$ cat src/rtl/emu_ctrl_pkg.sv
// Shared definitions for the emulation run-control block: counter width
// default and the counter type used by the host-facing registers.
package emu_ctrl_pkg;

    // Default width of the cycle counter and the step budget counter.
    localparam int CNT_W_DEFAULT = 64;

    // Counter value at the default width.
    typedef logic [CNT_W_DEFAULT-1:0] cnt_t;

endpackage

$ cat src/rtl/clock_gate_if.sv
// Host command/status bundle for the emulation clock gate.
//
// Command semantics: every host command (pause_req, resume_req,
// count_write, step_write) is a level sampled on each rising clk edge,
// so holding it high for one cycle issues it once. There is no
// back-pressure; a command is always accepted on the edge at which it
// is high. Status outputs (pause, count) are registered; step_trig is
// combinational and valid for the current cycle only.
interface clock_gate_if #(
    parameter int CNT_W = emu_ctrl_pkg::CNT_W_DEFAULT
);
    logic             pause_req;
    logic             resume_req;
    logic             count_write;
    logic [CNT_W-1:0] count_wdata;
    logic             step_write;
    logic [CNT_W-1:0] step_wdata;
    logic             pause;
    logic [CNT_W-1:0] count;
    logic             step_trig;

    // Host side: issues commands, observes status.
    modport master (
        output pause_req, resume_req, count_write, count_wdata,
               step_write, step_wdata,
        input  pause, count, step_trig
    );

    // Clock gate side: receives commands, drives status.
    modport slave (
        input  pause_req, resume_req, count_write, count_wdata,
               step_write, step_wdata,
        output pause, count, step_trig
    );
endinterface

$ cat src/rtl/cg_cell.sv
// Glitch-free clock gating cell: low-phase transparent latch on the
// enable, ANDed with the clock. An enable that is settled before a rising
// edge produces exactly that one high pulse; the latch holds it steady
// while clk is high, so enable changes mid-pulse cannot chop the clock.
module cg_cell (
    input  logic clk,
    input  logic en,
    output logic gclk
);
    logic en_l;

    // Capture the enable only while clk is low.
    always_latch begin
        if (!clk) begin
            en_l <= en;
        end
    end

    assign gclk = clk & en_l;
endmodule

$ cat src/rtl/clock_gate.sv
// Emulation run control: decides each cycle whether the emulated DUT
// advances, gates the DUT / flip-flop scan / RAM scan clocks, counts
// executed DUT cycles and enforces a host-programmed step budget that
// pauses emulation when it runs out.
import emu_ctrl_pkg::*;

module clock_gate #(
    parameter int CNT_W = CNT_W_DEFAULT
) (
    input  logic         clk,
    input  logic         rst,
    input  logic         trig,
    input  logic         stall,
    input  logic         ff_scan,
    input  logic         ram_scan,
    clock_gate_if.slave  host,
    output logic         run,
    output logic         dut_clk,
    output logic         ff_clk,
    output logic         ram_clk
);
    logic             pause_q;
    logic             pause_d;
    logic [CNT_W-1:0] count_q;
    logic [CNT_W-1:0] count_d;
    logic [CNT_W-1:0] step_q;
    logic [CNT_W-1:0] step_d;   // the "step_next" value
    logic             step_trig;
    logic             ff_en;
    logic             ram_en;

    // Run decision, clock enables, next-state for counter, step budget and pause.
    always_comb begin
        run    = !pause_q && !stall;
        ff_en  = run || ff_scan;
        ram_en = run || ram_scan;

        // Host overwrite beats the running increment; wraps at 2^CNT_W.
        count_d = count_q;
        if (host.count_write) begin
            count_d = host.count_wdata;
        end else if (run) begin
            count_d = count_q + CNT_W'(1);
        end

        // An exhausted budget stays at zero rather than wrapping.
        step_d = step_q;
        if (host.step_write) begin
            step_d = host.step_wdata;
        end else if (step_q == '0) begin
            step_d = '0;
        end else if (run) begin
            step_d = step_q - CNT_W'(1);
        end

        // Fires on the nonzero -> zero transition, including a host load of 0.
        step_trig = (step_q != '0) && (step_d == '0);

        // Any pause source beats a simultaneous resume.
        pause_d = pause_q;
        if (trig || step_trig || host.pause_req) begin
            pause_d = 1'b1;
        end else if (host.resume_req) begin
            pause_d = 1'b0;
        end
    end

    // Registered state; synchronous reset overrides every host command.
    always_ff @(posedge clk) begin
        if (rst) begin
            pause_q <= 1'b0;
            count_q <= '0;
            step_q  <= '0;
        end else begin
            pause_q <= pause_d;
            count_q <= count_d;
            step_q  <= step_d;
        end
    end

    assign host.pause     = pause_q;
    assign host.count     = count_q;
    assign host.step_trig = step_trig;

    // Gating is not forced off during reset so the DUT sees its reset edges.
    cg_cell u_cg_dut (.clk(clk), .en(run),    .gclk(dut_clk));
    cg_cell u_cg_ff  (.clk(clk), .en(ff_en),  .gclk(ff_clk));
    cg_cell u_cg_ram (.clk(clk), .en(ram_en), .gclk(ram_clk));
endmodule

$ cat src/flat_wrapper.sv
// flat-port wrapper written by rule: the top's interface ports become plain ports
module clock_gate_flat 
#(
    parameter int CNT_W = CNT_W_DEFAULT
)
  (clk, rst, trig, stall, ff_scan, ram_scan, run, dut_clk, ff_clk, ram_clk, host_pause_req, host_resume_req, host_count_write, host_count_wdata, host_step_write, host_step_wdata, host_pause, host_count, host_step_trig);
  clock_gate_if #(.CNT_W(CNT_W)) host_i ();
  input  logic clk;
  input  logic rst;
  input  logic trig;
  input  logic stall;
  input  logic ff_scan;
  input  logic ram_scan;
  output logic run;
  output logic dut_clk;
  output logic ff_clk;
  output logic ram_clk;
  input wire logic [$bits(host_i.pause_req)-1:0] host_pause_req;
  input wire logic [$bits(host_i.resume_req)-1:0] host_resume_req;
  input wire logic [$bits(host_i.count_write)-1:0] host_count_write;
  input wire logic [$bits(host_i.count_wdata)-1:0] host_count_wdata;
  input wire logic [$bits(host_i.step_write)-1:0] host_step_write;
  input wire logic [$bits(host_i.step_wdata)-1:0] host_step_wdata;
  output wire logic [$bits(host_i.pause)-1:0] host_pause;
  output wire logic [$bits(host_i.count)-1:0] host_count;
  output wire logic [$bits(host_i.step_trig)-1:0] host_step_trig;
  assign host_i.pause_req = host_pause_req;
  assign host_i.resume_req = host_resume_req;
  assign host_i.count_write = host_count_write;
  assign host_i.count_wdata = host_count_wdata;
  assign host_i.step_write = host_step_write;
  assign host_i.step_wdata = host_step_wdata;
  assign host_pause = host_i.pause;
  assign host_count = host_i.count;
  assign host_step_trig = host_i.step_trig;
  clock_gate #(.CNT_W(CNT_W)) u_core (.clk(clk), .rst(rst), .trig(trig), .stall(stall), .ff_scan(ff_scan), .ram_scan(ram_scan), .host(host_i), .run(run), .dut_clk(dut_clk), .ff_clk(ff_clk), .ram_clk(ram_clk));
endmodule
$ cat config.mk
export PLATFORM = asap7
export DESIGN_NAME = clock_gate_flat
export DESIGN_NICKNAME = d
export VERILOG_FILES = /design/src/rtl/emu_ctrl_pkg.sv /design/src/rtl/clock_gate_if.sv /design/src/rtl/cg_cell.sv /design/src/rtl/clock_gate.sv /design/src/flat_wrapper.sv
export SDC_FILE = /design/constraint.sdc
export NUM_CORES = 1
export LEC_CHECK = 0
export BUFFER_PORTS_ARGS = -buffer_cell BUFx2_ASAP7_75t_R
export CORE_MARGIN = 0.75
export CORE_UTILIZATION = 60
export CORNER = WC
export DETAILED_ROUTE_END_ITERATION = 10
export PLACE_DENSITY = 0.86
export RECOVER_POWER = 100
export SLEW_MARGIN = 20
export SYNTH_ARGS = -nofsm -noshare
export SYNTH_HDL_FRONTEND = slang
export SYNTH_HIERARCHICAL = 1
export SYNTH_MINIMUM_KEEP_SIZE = 0
export SYNTH_SLANG_ARGS = --single-unit
export TNS_END_PERCENT = 100
$ cat constraint.sdc
# times in ps, capacitances in fF
create_clock -name clk -period 1417 [get_ports clk]
set_input_delay 70.85 -clock clk [delete_from_list [all_inputs] [get_ports clk]]
set_output_delay 70.85 -clock clk [all_outputs]
set_load 2 [all_outputs]
$ cat asap7_excerpts/config.mk
# From asap7/config.mk (excerpt)
# The design's config.mk overrides what is set with ?=.
export DONT_USE_CELLS          = *x1p*_ASAP7* *xp*_ASAP7*
export DONT_USE_CELLS          += SDF* ICG*
export IO_PLACER_H             ?= M4
export IO_PLACER_V             ?= M5
export MIN_ROUTING_LAYER       ?= M2
export MIN_CLK_ROUTING_LAYER   ?= M4
export MAX_ROUTING_LAYER       ?= M7
$ cat asap7_excerpts/tech.lef
# From asap7/lef/asap7_tech_1x_201209.lef (excerpt)
LAYER M1
  TYPE ROUTING ;
  DIRECTION VERTICAL ;
  PITCH 0.036 ;
  WIDTH 0.018 ;
END M1
LAYER M2
  TYPE ROUTING ;
  DIRECTION HORIZONTAL ;
  WIDTH 0.018 ;
  PITCH 0.045 0.036 ;
END M2
LAYER M3
  TYPE ROUTING ;
  DIRECTION VERTICAL ;
  PITCH 0.036 ;
  WIDTH 0.018 ;
END M3
LAYER M4
  TYPE ROUTING ;
  DIRECTION HORIZONTAL ;
  PITCH 0.048 ;
  WIDTH 0.024 ;
END M4
LAYER M5
  TYPE ROUTING ;
  DIRECTION VERTICAL ;
  PITCH 0.048 ;
  WIDTH 0.024 ;
END M5
LAYER M6
  TYPE ROUTING ;
  DIRECTION HORIZONTAL ;
  PITCH 0.064 ;
  WIDTH 0.032 ;
END M6
LAYER M7
  TYPE ROUTING ;
  DIRECTION VERTICAL ;
  PITCH 0.064 ;
  WIDTH 0.032 ;
  TYPE ROUTING ;
  DIRECTION VERTICAL ;
END M7
# From asap7/lef/asap7sc7p5t_28_R_1x_220121a.lef (excerpt)
SITE asap7sc7p5t
  CLASS CORE ;
  SIZE 0.054 BY 0.270 ;
END asap7sc7p5t
$ cat asap7_excerpts/setRC.tcl
# From asap7/setRC.tcl (excerpt)
# kohm/um and fF/um, for estimates until the routed wires are extracted.
set_layer_rc -layer M2 -resistance 4.62311E-02 -capacitance 1.84542E-01
set_layer_rc -layer M3 -resistance 3.63251E-02 -capacitance 1.53955E-01
set_layer_rc -layer M4 -resistance 2.03083E-02 -capacitance 1.89434E-01
set_layer_rc -layer M5 -resistance 1.93005E-02 -capacitance 1.71593E-01
set_layer_rc -layer M6 -resistance 1.18619E-02 -capacitance 1.76146E-01
set_layer_rc -layer M7 -resistance 1.25311E-02 -capacitance 1.47030E-01
set_wire_rc -signal -resistance 3.23151E-02 -capacitance 1.73323E-01
set_wire_rc -clock -resistance 5.13971E-02 -capacitance 1.44549E-01
$ cat asap7_excerpts/cells.lib
/* An excerpt, not the whole library; the values are those that the flow read. Cells: for some kinds
   of gate, the type with the most instances after synthesis of run 1. The tables are samples, cut
   to their first index points. All files have the units and conditions of the first. Other cells,
   attributes and tables are omitted. */
/* asap7/lib/NLDM/asap7sc7p5t_AO_RVT_SS_nldm_211120.lib.gz */
library (asap7sc7p5t_AO_RVT_SS_nldm_211120) {
  delay_model : table_lookup;
  capacitive_load_unit (1,ff);
  leakage_power_unit : "1pW";
  time_unit : "1ps";
  voltage_unit : "1V";
  nom_temperature : 100;
  nom_voltage : 0.63;
  operating_conditions (PVT_0P63V_100C) {
    process : 1;
    temperature : 100;
    voltage : 0.63;
  }
  cell (AO21x1_ASAP7_75t_R) {
    area : 0.08748;
    leakage_power () {
      value : 1595.57;
    }
    pin (Y) {
      direction : output;
      function : "(A1 * A2) + (B)";
    }
    pin (A1) {
      direction : input;
      capacitance : 0.514506;
      rise_capacitance : 0.514506;
      fall_capacitance : 0.50706;
    }
    pin (A2) {
      direction : input;
      capacitance : 0.528252;
      rise_capacitance : 0.528014;
      fall_capacitance : 0.528252;
    }
    pin (B) {
      direction : input;
      capacitance : 0.529141;
      rise_capacitance : 0.525341;
      fall_capacitance : 0.529141;
    }
  }
}
/* asap7/lib/NLDM/asap7sc7p5t_INVBUF_RVT_SS_nldm_220122.lib.gz */
library (asap7sc7p5t_INVBUF_RVT_SS_nldm_211120) {
  cell (INVx1_ASAP7_75t_R) {
    area : 0.04374;
    leakage_power () {
      value : 707.158;
    }
    pin (Y) {
      direction : output;
      function : "!A";
    }
    pin (A) {
      direction : input;
      capacitance : 0.578766;
      rise_capacitance : 0.578766;
      fall_capacitance : 0.578112;
    }
  }
}
/* asap7/lib/NLDM/asap7sc7p5t_SEQ_RVT_SS_nldm_220123.lib */
library (asap7sc7p5t_SEQ_RVT_SS_nldm_220123) {
  power_lut_template (passive_power_template_7x1) {
    variable_1 : input_transition_time;
  }
  cell (DFFHQNx1_ASAP7_75t_R) {
    area : 0.2916;
    leakage_power () {
      value : 3148.24;
    }
    pin (QN) {
      direction : output;
      function : "IQN";
    }
    pin (CLK) {
      direction : input;
      capacitance : 0.446638;
      rise_capacitance : 0.446567;
      fall_capacitance : 0.446638;
      internal_power () {
        when : "(!D * !QN)";
        fall_power (passive_power_template_7x1) {
          index_1 ("5, 10");
          values ( \
            "0.451302, 0.449199" \
          );
        }
      }
    }
    pin (D) {
      direction : input;
      capacitance : 0.524726;
      rise_capacitance : 0.524726;
      fall_capacitance : 0.518657;
    }
    ff (IQN,IQNN) {
      clocked_on : "CLK";
      next_state : "!D";
    }
  }
}
/* asap7/lib/NLDM/asap7sc7p5t_SIMPLE_RVT_SS_nldm_211120.lib.gz */
library (asap7sc7p5t_SIMPLE_RVT_SS_nldm_211120) {
  cell (AND2x2_ASAP7_75t_R) {
    area : 0.08748;
    leakage_power () {
      value : 2258.46;
    }
    pin (Y) {
      direction : output;
      function : "(A * B)";
    }
    pin (A) {
      direction : input;
      capacitance : 0.447496;
      rise_capacitance : 0.447496;
      fall_capacitance : 0.437154;
    }
    pin (B) {
      direction : input;
      capacitance : 0.490388;
      rise_capacitance : 0.489888;
      fall_capacitance : 0.490388;
    }
  }
  cell (NAND2x1_ASAP7_75t_R) {
    area : 0.08748;
    leakage_power () {
      value : 1019.9;
    }
    pin (Y) {
      direction : output;
      function : "(!A) + (!B)";
    }
    pin (A) {
      direction : input;
      capacitance : 0.924899;
      rise_capacitance : 0.924899;
      fall_capacitance : 0.89242;
    }
    pin (B) {
      direction : input;
      capacitance : 0.924444;
      rise_capacitance : 0.924352;
      fall_capacitance : 0.924444;
    }
  }
}
; Word level (Yosys, flattened, before mapping)
; Index checks and enable logic that the tools add are counted.
[op_classes]
n_bitwise = 3
addsub = 2
n_reduce_logical = 13
mux = 10
[op_table]
columns = cell, count
row1 = 64-bit 2-to-1 mux, 5
row2 = 64-bit logical NOT, 2
row3 = "64-bit by 1-bit adder with 64-bit output, second input constant", 1
row4 = 64-bit nonzero test, 1
row5 = "64-bit by 1-bit subtractor with 64-bit output, second input constant", 1
row6 = 1-bit 2-to-1 mux, 5
row7 = 1-bit logical OR, 4
row8 = 2-bit nonzero test, 2
row9 = 1-bit AND, 3
row10 = 1-bit logical AND, 2
row11 = 1-bit logical NOT, 2
[word_totals]
regBits = 129
wordCells = 34
latch_bits = 3
out_inout_bits = 70
input_bits = 138

; Depth between registers and ports, before layout
; Gate-level depths: netlist of run 1.
[depth]
ltp_word = 10
mapped_depth = 13
ltp_nobuf = 10

; By module
; Netlist of run 1, hierarchy kept.
[modules_own_cells]
columns = mod, area_per_inst_um2, n_inst, cells_per_inst
row1 = clock_gate, 138.802, 1, 1151
row2 = cg_cell, 0.364, 3, 2

; Cells and area after synthesis of run 1, for the excerpt's cell types
[synth_cell_usage]
columns = lib_cell, count, area_um2
row1 = DFFHQNx1, 129, 37.616
row2 = AND2x2, 108, 9.448
row3 = INVx1, 107, 4.680
row4 = NAND2x1, 71, 6.211
row5 = AO21x1, 69, 6.036
row6 = types not in the excerpt (39), 673, 75.903
row7 = total, 1157, 139.895

==> impl_results.md, run 1 <==
- Dpl hpwl: 2.69 mm
- Achievable Freq: 871 MHz
- Floorplan die height: 16.8 µm
- Worst Path Class, Setup: register to output port
- Area added between synthesis and finish: 26.5%
- Simple-gate area share of the yosys netlist: 0.371
- Drt first pass iters: 4
- Leakage power summed over all cells: 2080 nW
- Worst slack, placed: 426 ps
- Drt drc: 0
- Setup TNS: 0 ps
- CTS-repair resized insts: 0
- Main combinational cell family by area after synthesis: simple AND/OR/NAND/NOR gates
- Post-CTS Setup Bufs: 0
- Register share of total power: 0.355
- Mapped cell area: 140 µm²
- Number of buffers inserted by port buffering: 207
- Number of register bits inferred by synthesis: 132
- Cell types with the largest area share after synthesis: DFFHQNx1_ASAP7_75t_R 27%, XNOR2x2_ASAP7_75t_R 6.9%, AND2x2_ASAP7_75t_R 6.8%
- Total area of multi-input combinational cells: 91.1 µm²
- Kind of end point of the critical path: output port
- Layout cell share with drive strength beyond 1: 0.493
- Gate Count Post-Synth: 1157
- Period utilization: 0.810
- Die Footprint: 281 µm²
- NetSw: 0.0903 mW
- Maximum fanout along the worst path: 36
- GR Util All Layers: 0.163
- Required time at the worst-slack endpoint: 1346 ps
- Max rail drop VDD: 0.000904 V
- Unrepaired setup endpoints after global routing: no
- Total grt overflow: 0
- Pin count of the biggest net entering global routing: 68
- Rel. slew slack: 0.129
- WHS: 3.08 ps
- Worst-margin pin slew: 279 ps
- Net Count, Synth: 1295
- Area of all placed cells without fillers: 177 µm²
- Maximum Capacitance Violations: 0
- Die X-Extent: 16.8 µm
- Max-slew violation count: 0
- Final hold violations: 0
- Avg Vias per Cell: 7.87
- M2 routed wirelength after detailed routing: 1.23 mm
- Synthesized area divided by synthesized cell count: 0.121 µm²
- HP Class: input port to latch
- Data arrival time at the worst-slack endpoint: 1077 ps
- Pwr per Cell Area: 1560 mW/mm²
- Clock latency on the worst-skew pair: 158 ps
- Wire length after detailed routing: 3.87 mm
- Area share of the leading cell type in the synthesized netlist: 0.269
- Setup skew after layout: 10.9 ps
- Synthesized-area fraction occupied by xor and xnor cells: 0.0897
- Portion of total power attributed to combinational logic: 0.262
- Dominant register cell in the synthesized netlist: DFFHQNx1_ASAP7_75t_R
- Placement Rows: 56
- # fillers: 1042
- Final worst path period need: 1148 ps
- Wire length of the first global-routing pass: 5.92 mm
- Final worst setup slack: 269 ps
- Via count of the first global-routing pass: 12.2k
- Sequential cell area: 38.3 µm²
- CTS tree: built
- Internal: 0.184 mW
- Quantity of hold-fixing buffers added after cts: 207
- Share of async-settable or async-resettable flops after synthesis: 0
- Status: finished, final reports clean
- Initial standard-cell utilization of the core: 0.608
- Net count, final: 1675
- Initial detailed-routing violation count: 320
- Via count of the routed design: 13.1k
- M4 Wirelength: 571 µm
- Number of distinct library cells after synthesis: 44
- Dpl cell area: 153 µm²
- Synth warnings: 36
- Share of the synthesized area in compound gates (AO/OA/AOI/OAI): 0.192
- Count of endpoints failing setup in the final report: 0
- Number of diodes added for antenna fixing: 0
- Core Area: 230 µm²
- Clock-pin slew reported for the worst setup and hold paths after clock tree synthesis: 25 ps
- I/O pin count: 208
- Post-layout util: 0.768
- Library cell occupying the most area in the post-synthesis netlist: DFFHQNx1_ASAP7_75t_R
- Clock Power Share: 0.382
- DR WL M3: 1.90 mm
- Fraction of the mapped netlist area in adder cells: 0
- GPL Wtd Cong: 0.688
- Sort of element at the start of the critical path: register
- Average wire per standard cell: 2.32 µm
- Post-detailed-route count of antenna-violating nets: 0
- Switching portion of total power: 0.327
-- power groups by stage --
stage	clock network (mW)	registers [mW]	logic (mW)
2_1_floorplan	0.00291	0.0996	0.0499
3_3_place_gp	0.00410	0.101	0.0623
3_5_place_dp	0.00410	0.101	0.0627
4_1_cts	0.106	0.0980	0.0705
5_1_grt	0.109	0.0985	0.0746
6_report	0.106	0.0982	0.0725
-- cells by family (layout without fill, tap and decap cells) --
family | after synthesis | after routing
simple gates | 541 | 541
compound gates | 225 | 225
buf+inv | 181 | 575
flops | 129 | 129
xor+xnor | 78 | 78
latches | 3 | 3
-- through the flow --
step	cells	power, mW
after floorplan	1157	0.152
after detailed placement	1413	0.168
after CTS	1657	0.274
after global routing	1663	0.282
final	1663	0.276
after global placement	1413	0.167
-- layout make-up --
type                            count  share of cell area
Multi-Input combinational cell    844               0.515
Inverter                          107              0.0267
Timing Repair Buffer              428               0.179
Tap cell                          112              0.0185
Sequential cell                   132               0.216
Clock buffer                       26              0.0244
Clock inverter                     14              0.0203
-- final timing paths --
path                              start               endpoint  slack (ps)  depth (start not counted)
setup / recovery       u_core/step_q[9]         host_step_trig         269                         11
hold / removal                  ff_scan    u_core/u_cg_ff/en_l           3                          4
setup reg to reg      u_core/host.pause   u_core/u_cg_dut/en_l         434                          4
hold reg to reg   u_core/host.count[26]  u_core/host.count[26]         119                          2
-- worst max-delay path, stage by stage, from the launching register on --
cell	delay (ps)
DFFHQNx1_ASAP7_75t_R	98
AND3x1_ASAP7_75t_R	93
AND3x1_ASAP7_75t_R	120
AND4x1_ASAP7_75t_R	81
AOI21x1_ASAP7_75t_R	19
BUFx2_ASAP7_75t_R	121
NAND2x1_ASAP7_75t_R	72
AND5x1_ASAP7_75t_R	73
AND5x1_ASAP7_75t_R	71
AND5x1_ASAP7_75t_R	60
AND5x1_ASAP7_75t_R	58
BUFx2_ASAP7_75t_R	37
-- layer usage --
layer	GRT usage	share of wire	vias up
M7	0	0	-
M3	0.339	0.49	1319
M4	0.0553	0.15	220
M2	0.353	0.32	6710
M5	0.0462	0.041	2
M1	-	-	4844
M6	0	0.00052	0
-- sequential cells by signal (all words and copies together), names as in the netlist --
name / cells
u_core/u_cg_dut/en_l: 1
u_core/u_cg_ff/en_l: 1
u_core/step_q: 64
u_core/u_cg_ram/en_l: 1
u_core/host.count: 64
u_core/host.pause: 1
-- cell usage in the layout, fill, tap and decap left out, types with 8 or more instances in the layout --
cell type,count
OA31x2_ASAP7_75t_R,9
AND5x1_ASAP7_75t_R,38
DFFHQNx1_ASAP7_75t_R,129
OR3x1_ASAP7_75t_R,47
NAND3x1_ASAP7_75t_R,16
BUFx10_ASAP7_75t_R,17
OR4x1_ASAP7_75t_R,25
AND4x1_ASAP7_75t_R,51
OR2x2_ASAP7_75t_R,25
AO22x1_ASAP7_75t_R,8
OA21x2_ASAP7_75t_R,33
AOI21x1_ASAP7_75t_R,23
OR5x1_ASAP7_75t_R,14
AND3x1_ASAP7_75t_R,68
NOR2x1_ASAP7_75t_R,63
INVx1_ASAP7_75t_R,105
AND2x2_ASAP7_75t_R,108
NAND2x1_ASAP7_75t_R,71
OAI21x1_ASAP7_75t_R,13
AO221x1_ASAP7_75t_R,8
BUFx2_ASAP7_75t_R,426
XOR2x2_ASAP7_75t_R,15
AOI22x1_ASAP7_75t_R,19
XNOR2x2_ASAP7_75t_R,60
AO21x1_ASAP7_75t_R,69
OA211x2_ASAP7_75t_R,21
-- cell usage after synthesis, types with 37 or more instances --
cell / n
DFFHQNx1_ASAP7_75t_R: 129
AND2x2_ASAP7_75t_R: 108
INVx1_ASAP7_75t_R: 107
NAND2x1_ASAP7_75t_R: 71
AO21x1_ASAP7_75t_R: 69
AND3x1_ASAP7_75t_R: 68
BUFx2_ASAP7_75t_R: 63
NOR2x1_ASAP7_75t_R: 63
XNOR2x2_ASAP7_75t_R: 60
AND4x1_ASAP7_75t_R: 51
OR3x1_ASAP7_75t_R: 46
AND5x1_ASAP7_75t_R: 37
Note: power is estimated with default switching activity, not from simulation.
==> run 2, diff against run 1 <==
Settings changed: CORE_UTILIZATION 60 to 57, PLACE_DENSITY 0.86 to 0.83.
Clock period 1417 ps to 1130 ps, I/O delays scaled along.
==> impl_results.md, run 2 (synthesis gave the netlist of run 1 again) <==
- Number of buffer and inverter instances along the worst setup path: 2 (unchanged)
- Area added between synthesis and finish: 31.3%
- Most frequent standard cell in the layout excluding fill and tap cells: BUFx2_ASAP7_75t_R
- Via count of the routed design: 13.8k (+5.0%)
- Kind of end point of the critical path: output port
- Via count of the first global-routing pass: 12.9k (+6.1%)
- Max rail drop VDD: 0.000955 V (+5.6%)
- NetSw: 0.113 mW (+25%)
- Endpoint of the worst register-to-register path: u_core/u_cg_dut/en_l
- Worst-margin pin slew: 233 ps (-45.8 ps)
- Layout cell share with drive strength beyond 1: 0.523 (+0.0301)
- Number of diodes added for antenna fixing: 0 (unchanged)
- Dpl cells: 1416 (+0.21%)
- Series of cell instances along the critical path: AND3x1, AND3x1, AND4x1, AOI21x1, BUFx6f, AOI22x1, AND5x1, AND5x1, AND5x1, AND5x1, BUFx2
- Floorplan die height: 17.2 µm (+2.4%)
- Maximum fanout along the worst path: 26 (-28%)
- GR Util All Layers: 0.167 (+0.00364)
- Commonest non-fill, non-tap cells in the layout: 520 x BUFx2_ASAP7_75t_R, 129 x DFFHQNx1_ASAP7_75t_R, 108 x AND2x2_ASAP7_75t_R
- # fillers: 1003 (-3.7%)
- GPL Wtd Cong: 0.659 (-4.2%)
- Startpoint of the most critical register-to-register path: u_core/host.pause
- Final worst path period need: 1091 ps
- Avg Vias per Cell: 7.81 (-0.84%)
- Switching portion of total power: 0.319 (-0.00770)
- WHS Endpoint: u_core/host.count[14]
- Leakage power summed over all cells: 2190 nW (+5.6%)
- Total grt overflow: 0 (unchanged)
- Crit path top cell by count: AND5x1_ASAP7_75t_R
- Clock Power Share: 0.381 (about the same)
- Unrepaired setup endpoints after global routing: no
- Post-CTS Setup Bufs: 0 (unchanged)
- Worst Path Class, Setup: register to output port
- Sort of element at the start of the critical path: register
- Post-detailed-route count of antenna-violating nets: 0 (unchanged)
- Rel. slew slack: 0.272 (+0.143)
- Drt drc: 0 (unchanged)
- Die X-Extent: 17.2 µm (+2.4%)
- Reg2reg setup slack: 291 ps (-143 ps)
- Wire length after detailed routing: 4.24 mm (+9.8%)
- Dpl cell area: 154 µm² (+0.13%)
- Max-slew violation count: 0 (unchanged)
- Average wire per standard cell: 2.41 µm (+3.6%)
- Placement Rows: 57 (+1.8%)
- Initial standard-cell utilization of the core: 0.580 (-0.0271)
- Dpl hpwl: 2.75 mm (+2.4%)
- Clock-pin slew reported for the worst setup and hold paths after clock tree synthesis: 28 ps (+3 ps)
- I/O pin count: 208 (unchanged)
- HP Class: input port to register
- R2R depth: 3 (-1)
- Required time at the worst-slack endpoint: 1074 ps (-273 ps)
- Pin count of the biggest net entering global routing: 68 (unchanged)
- M4 Wirelength: 640 µm (+12%)
- Die Footprint: 295 µm² (+4.8%)
- Final Non-Filler Cells: 1761 (+5.9%)
- Final hold violations: 0 (unchanged)
- Achievable Freq: 916 MHz
- Clock latency on the worst-skew pair: 160 ps (+2 ps)
- Count of endpoints failing setup in the final report: 0 (unchanged)
- Cell with the largest stage delay on the worst path: AND3x1_ASAP7_75t_R
- Delay contributed by the slowest stage of the critical path: 116 ps (-4 ps)
- Number of buffers inserted by port buffering: 207 (unchanged)
- Internal: 0.240 mW (+30%)
- Portion of total power attributed to combinational logic: 0.271 (+0.009)
- Period utilization: 0.966
- Maximum Capacitance Violations: 0 (unchanged)
- DR WL M3: 2.09 mm (+9.7%)
- Core Area: 241 µm² (+4.7%)
- Data arrival time at the worst-slack endpoint: 1035 ps (-42 ps)
- Cells on Worst Hold Path: 5 (+1)
- Setup TNS: 0 ps (unchanged)
- Status: finished, final reports clean
- CTS tree: built
- Min-delay src: host_count_wdata[14]
- Setup skew after layout: 12.2 ps (+1.30 ps)
- Register share of total power: 0.348 (-0.007)
- Sequential cell area: 38.3 µm² (unchanged)
- Wire length of the first global-routing pass: 6.34 mm (+7.0%)
- Pwr per Cell Area: 1930 mW/mm² (+24%)
- Total area of multi-input combinational cells: 91.1 µm² (about the same)
- Net count, final: 1771 (+5.7%)
- Family with the most delay on the worst path: simple AND/OR/NAND/NOR gates
- Drt first pass iters: 6 (+2)
- M2 routed wirelength after detailed routing: 1.29 mm (+5.2%)
- Initial detailed-routing violation count: 447 (+40%)
- Area of all placed cells without fillers: 184 µm² (+3.9%)
==> run 2: through the flow <==
step / util / hold slack [ps] / setup slack [ps] / power [mW]
after floorplan: - / 66.6 / 292 / 0.191
after global placement: 0.638 / 94.8 / 224 / 0.209
after detailed placement: 0.638 / 96.3 / 209 / 0.210
after CTS: 0.757 / -8.33 / 35.6 / 0.351
after global routing: 0.762 / 0.181 / 25.5 / 0.363
final: 0.762 / 4.55 / 38.8 / 0.355
==> run 2: power by group through the flow <==
stage	clock [mW]	sequential, mW	combinational [mW]
final	0.135	0.124	0.0962
after global placement	0.00514	0.126	0.0778
after CTS	0.136	0.123	0.0926
after detailed placement	0.00514	0.126	0.0782
after floorplan	0.00365	0.125	0.0623
after global routing	0.140	0.124	0.0989
==> run 2: timing repair <==
item / 4_1_cts / 5_1_grt
hold buffers: 292 / 14
endpoints found under the setup margin: 0 / 1
gates resized for setup: 0 / 1
hold endpoints to repair: 130 / 15
==> run 2: final cells by class <==
class,count,area share
clock buffer,27,0.0259
sequential,132,0.208
timing repair buffer,524,0.211
clock inverter,13,0.0159
tap,114,0.0181
multi-input combinational,844,0.496
inverter,107,0.0257
==> run 2: worst reg2reg max path, delay by kind of cell (launching register included) <==
| family | cells | stage delay (ps) |
|---|---|---|
| AND/OR/NAND/NOR | 1 | 23 |
| flip-flops | 1 | 150 |
| buffers and inverters | 2 | 99 |
==> run 2: how the worst max path moves through the flow <==
stage	startpoint	end	slack [ps]	cells past startpoint
finish	u_core/step_q[9]	host_step_trig	39	11
global placement	u_core/step_q[9]	host_step_trig	224	11
detailed placement	u_core/step_q[9]	host_step_trig	209	11
floorplan	u_core/host.pause	u_core/u_cg_dut/en_l	292	4
global route	u_core/step_q[9]	host_step_trig	25	11
CTS	u_core/step_q[9]	host_step_trig	36	11
==> run 2: layer usage <==
metal,vias to the layer above,share of wire,GRT usage
M1,5036,-,-
M2,7007,0.30,0.357
M3,1432,0.49,0.339
M4,271,0.15,0.0553
M5,4,0.051,0.0625
M6,0,0.00024,0
M7,-,0,0
==> run 3, diff against run 2 <==
--- a/config.mk
+++ b/config.mk
@@ -12,2 +12,3 @@
 export DETAILED_ROUTE_END_ITERATION = 10
+export MAX_ROUTING_LAYER = M5
 export PLACE_DENSITY = 0.83
--- a/constraint.sdc
+++ b/constraint.sdc
@@ -4,2 +4,2 @@
 set_output_delay 56.5 -clock clk [all_outputs]
-set_load 2 [all_outputs]
+set_load 0.5 [all_outputs]
==> impl_results.md, run 3 (synthesis gave the netlist of run 1 again) <==
- Count of endpoints failing setup in the final report: 0 (unchanged)
- Wire length of the first global-routing pass: 6.33 mm (-0.14%)
- Period utilization: 0.959 (-0.00647)
- Pin count of the biggest net entering global routing: 68 (unchanged)
- Rel. slew slack: 0.221 (-0.0512)
- Initial standard-cell utilization of the core: 0.580 (unchanged)
- Dpl hpwl: 2.77 mm (+0.75%)
- Required time at the worst-slack endpoint: 1074 ps (about the same)
- Global-route track usage on M4: 0.0545 (-0.000790)
- Pwr per Cell Area: 1970 mW/mm² (+1.8%)
- # fillers: 1023 (+2.0%)
- Status: finished, final reports clean
- Total grt overflow: 0 (unchanged)
- Max rail drop VDD: 0.000993 V (+4.0%)
- Maximum fanout along the worst path: 25 (-3.8%)
- Sort of element at the start of the critical path: register
- Kind of end point of the critical path: output port
- Floorplan die height: 17.2 µm (unchanged)
- Number of diodes added for antenna fixing: 0 (unchanged)
- Setup TNS: 0 ps (unchanged)
- Average wire per standard cell: 2.41 µm (about the same)
- Layout cell share with drive strength beyond 1: 0.521 (-0.00233)
- Via count of the routed design: 13.8k (+0.47%)
- Max-slew violation count: 0 (unchanged)
- Final worst path period need: 1084 ps (-7.31 ps)
- Worst-margin pin slew: 249 ps (+16.4 ps)
- I/O pin count: 208 (unchanged)
- Initial detailed-routing violation count: 412 (-7.8%)
- Die X-Extent: 17.2 µm (unchanged)
- Number of buffers inserted by port buffering: 207 (unchanged)
- GR Util All Layers: 0.216 (+0.0490)
- Achievable Freq: 923 MHz (+0.67%)
- Maximum Capacitance Violations: 0 (unchanged)
- Final hold violations: 0 (unchanged)
- Leakage power summed over all cells: 2190 nW (-0.31%)
- WHS: 6.52 ps (+1.97 ps)
- Die Footprint: 295 µm² (unchanged)
- Net count, final: 1764 (-0.40%)
- M3 layer usage reported by global route: 0.336 (-0.00364)
- Sequential cell area: 38.3 µm² (unchanged)
- Avg Vias per Cell: 7.88 (+0.93%)
- Post-CTS Setup Bufs: 0 (unchanged)
- Via count of the first global-routing pass: 12.7k (-2.1%)
- Post-detailed-route count of antenna-violating nets: 0 (unchanged)
- Most frequent standard cell in the layout excluding fill and tap cells: BUFx2_ASAP7_75t_R
- Wire length after detailed routing: 4.22 mm (-0.54%)
- M2 usage: 0.351 (-0.00528)
- Worst Path Class, Setup: register to output port
- Area added between synthesis and finish: 30.0%
- HP Class: input port to register
- Data arrival time at the worst-slack endpoint: 1027 ps (-7 ps)
- GR peak layer: M2
- Drt drc: 0 (unchanged)
- Commonest non-fill, non-tap cells in the layout: 515 x BUFx2_ASAP7_75t_R, 129 x DFFHQNx1_ASAP7_75t_R, 108 x AND2x2_ASAP7_75t_R
- GPL Wtd Cong: 0.719 (+9.1%)
- Clock latency on the worst-skew pair: 159 ps (about the same)
- Core Area: 241 µm² (unchanged)
- Total area of multi-input combinational cells: 91.1 µm² (unchanged)
- Drt first pass iters: 4 (-2)
- Clock-pin slew reported for the worst setup and hold paths after clock tree synthesis: 23 ps (-5 ps)
- Placement Rows: 57 (unchanged)
- CTS tree: built
- Unrepaired setup endpoints after global routing: no
- Setup skew after layout: 10.1 ps (-2.09 ps)
run 3: timing repair:
action,in CTS,in global routing
hold buffers,288,14
endpoints found under the hold margin,130,14
resized for setup,0,1
endpoints found under the setup margin,0,1
run 3: stage by stage:
step | util | worst slack, ps | total power [mW] | instances | area, µm²
floorplan | - | 296 | 0.188 | 1157 | 140
global placement | 0.637 | 219 | 0.206 | 1415 | 154
detailed placement | 0.637 | 211 | 0.207 | 1415 | 154
CTS | 0.751 | 37.0 | 0.354 | 1739 | 181
global route | 0.754 | 32.4 | 0.365 | 1753 | 182
finish | 0.754 | 46.1 | 0.358 | 1753 | 182
run 3: path summary, 6_finish.rpt:
kind,startpoint,end,slack [ps],depth (start not counted)
max reg2reg,u_core/step_q[9],u_core/host.pause,273,10
min reg2reg,u_core/step_q[11],u_core/step_q[11],122,3
min,host_count_wdata[31],u_core/host.count[31],7,5
max,u_core/step_q[9],host_step_trig,46,11
run 3: power by group:
group	switching, mW	internal, mW
combinational	0.0431	0.0490
clock	0.0513	0.0889
sequential	0.00845	0.115
run 3: critical path, stage by stage (launching register included):
cell and delay [ps]:
DFFHQNx1_ASAP7_75t_R 97, AND3x1_ASAP7_75t_R 93, AND3x2_ASAP7_75t_R 100, AND4x1_ASAP7_75t_R 68, AOI21x1_ASAP7_75t_R 62, BUFx3_ASAP7_75t_R 101, NAND2x1_ASAP7_75t_R 56, AND5x1_ASAP7_75t_R 69
AND5x1_ASAP7_75t_R 69, AND5x1_ASAP7_75t_R 58, AND5x1_ASAP7_75t_R 58, BUFx2_ASAP7_75t_R 31
run 3: area by class of cell:
cell class,count,area share
Multi-Input combinational cell,844,0.501
Sequential cell,132,0.211
Timing Repair Buffer,517,0.208
Clock buffer,33,0.0332
Inverter,107,0.0260
Tap cell,114,0.0183
Clock inverter,6,0.00321
run 3: layer usage:
metal / vias up / routed length (µm) / part of all wire
M1: 5022 / - / -
M2: 7094 / 1300 / 0.31
M3: 1430 / 2070 / 0.49
M4: 269 / 603 / 0.14
M5: 0 / 246 / 0.058
M6: 0 / 0 / 0
M7: - / 0 / 0
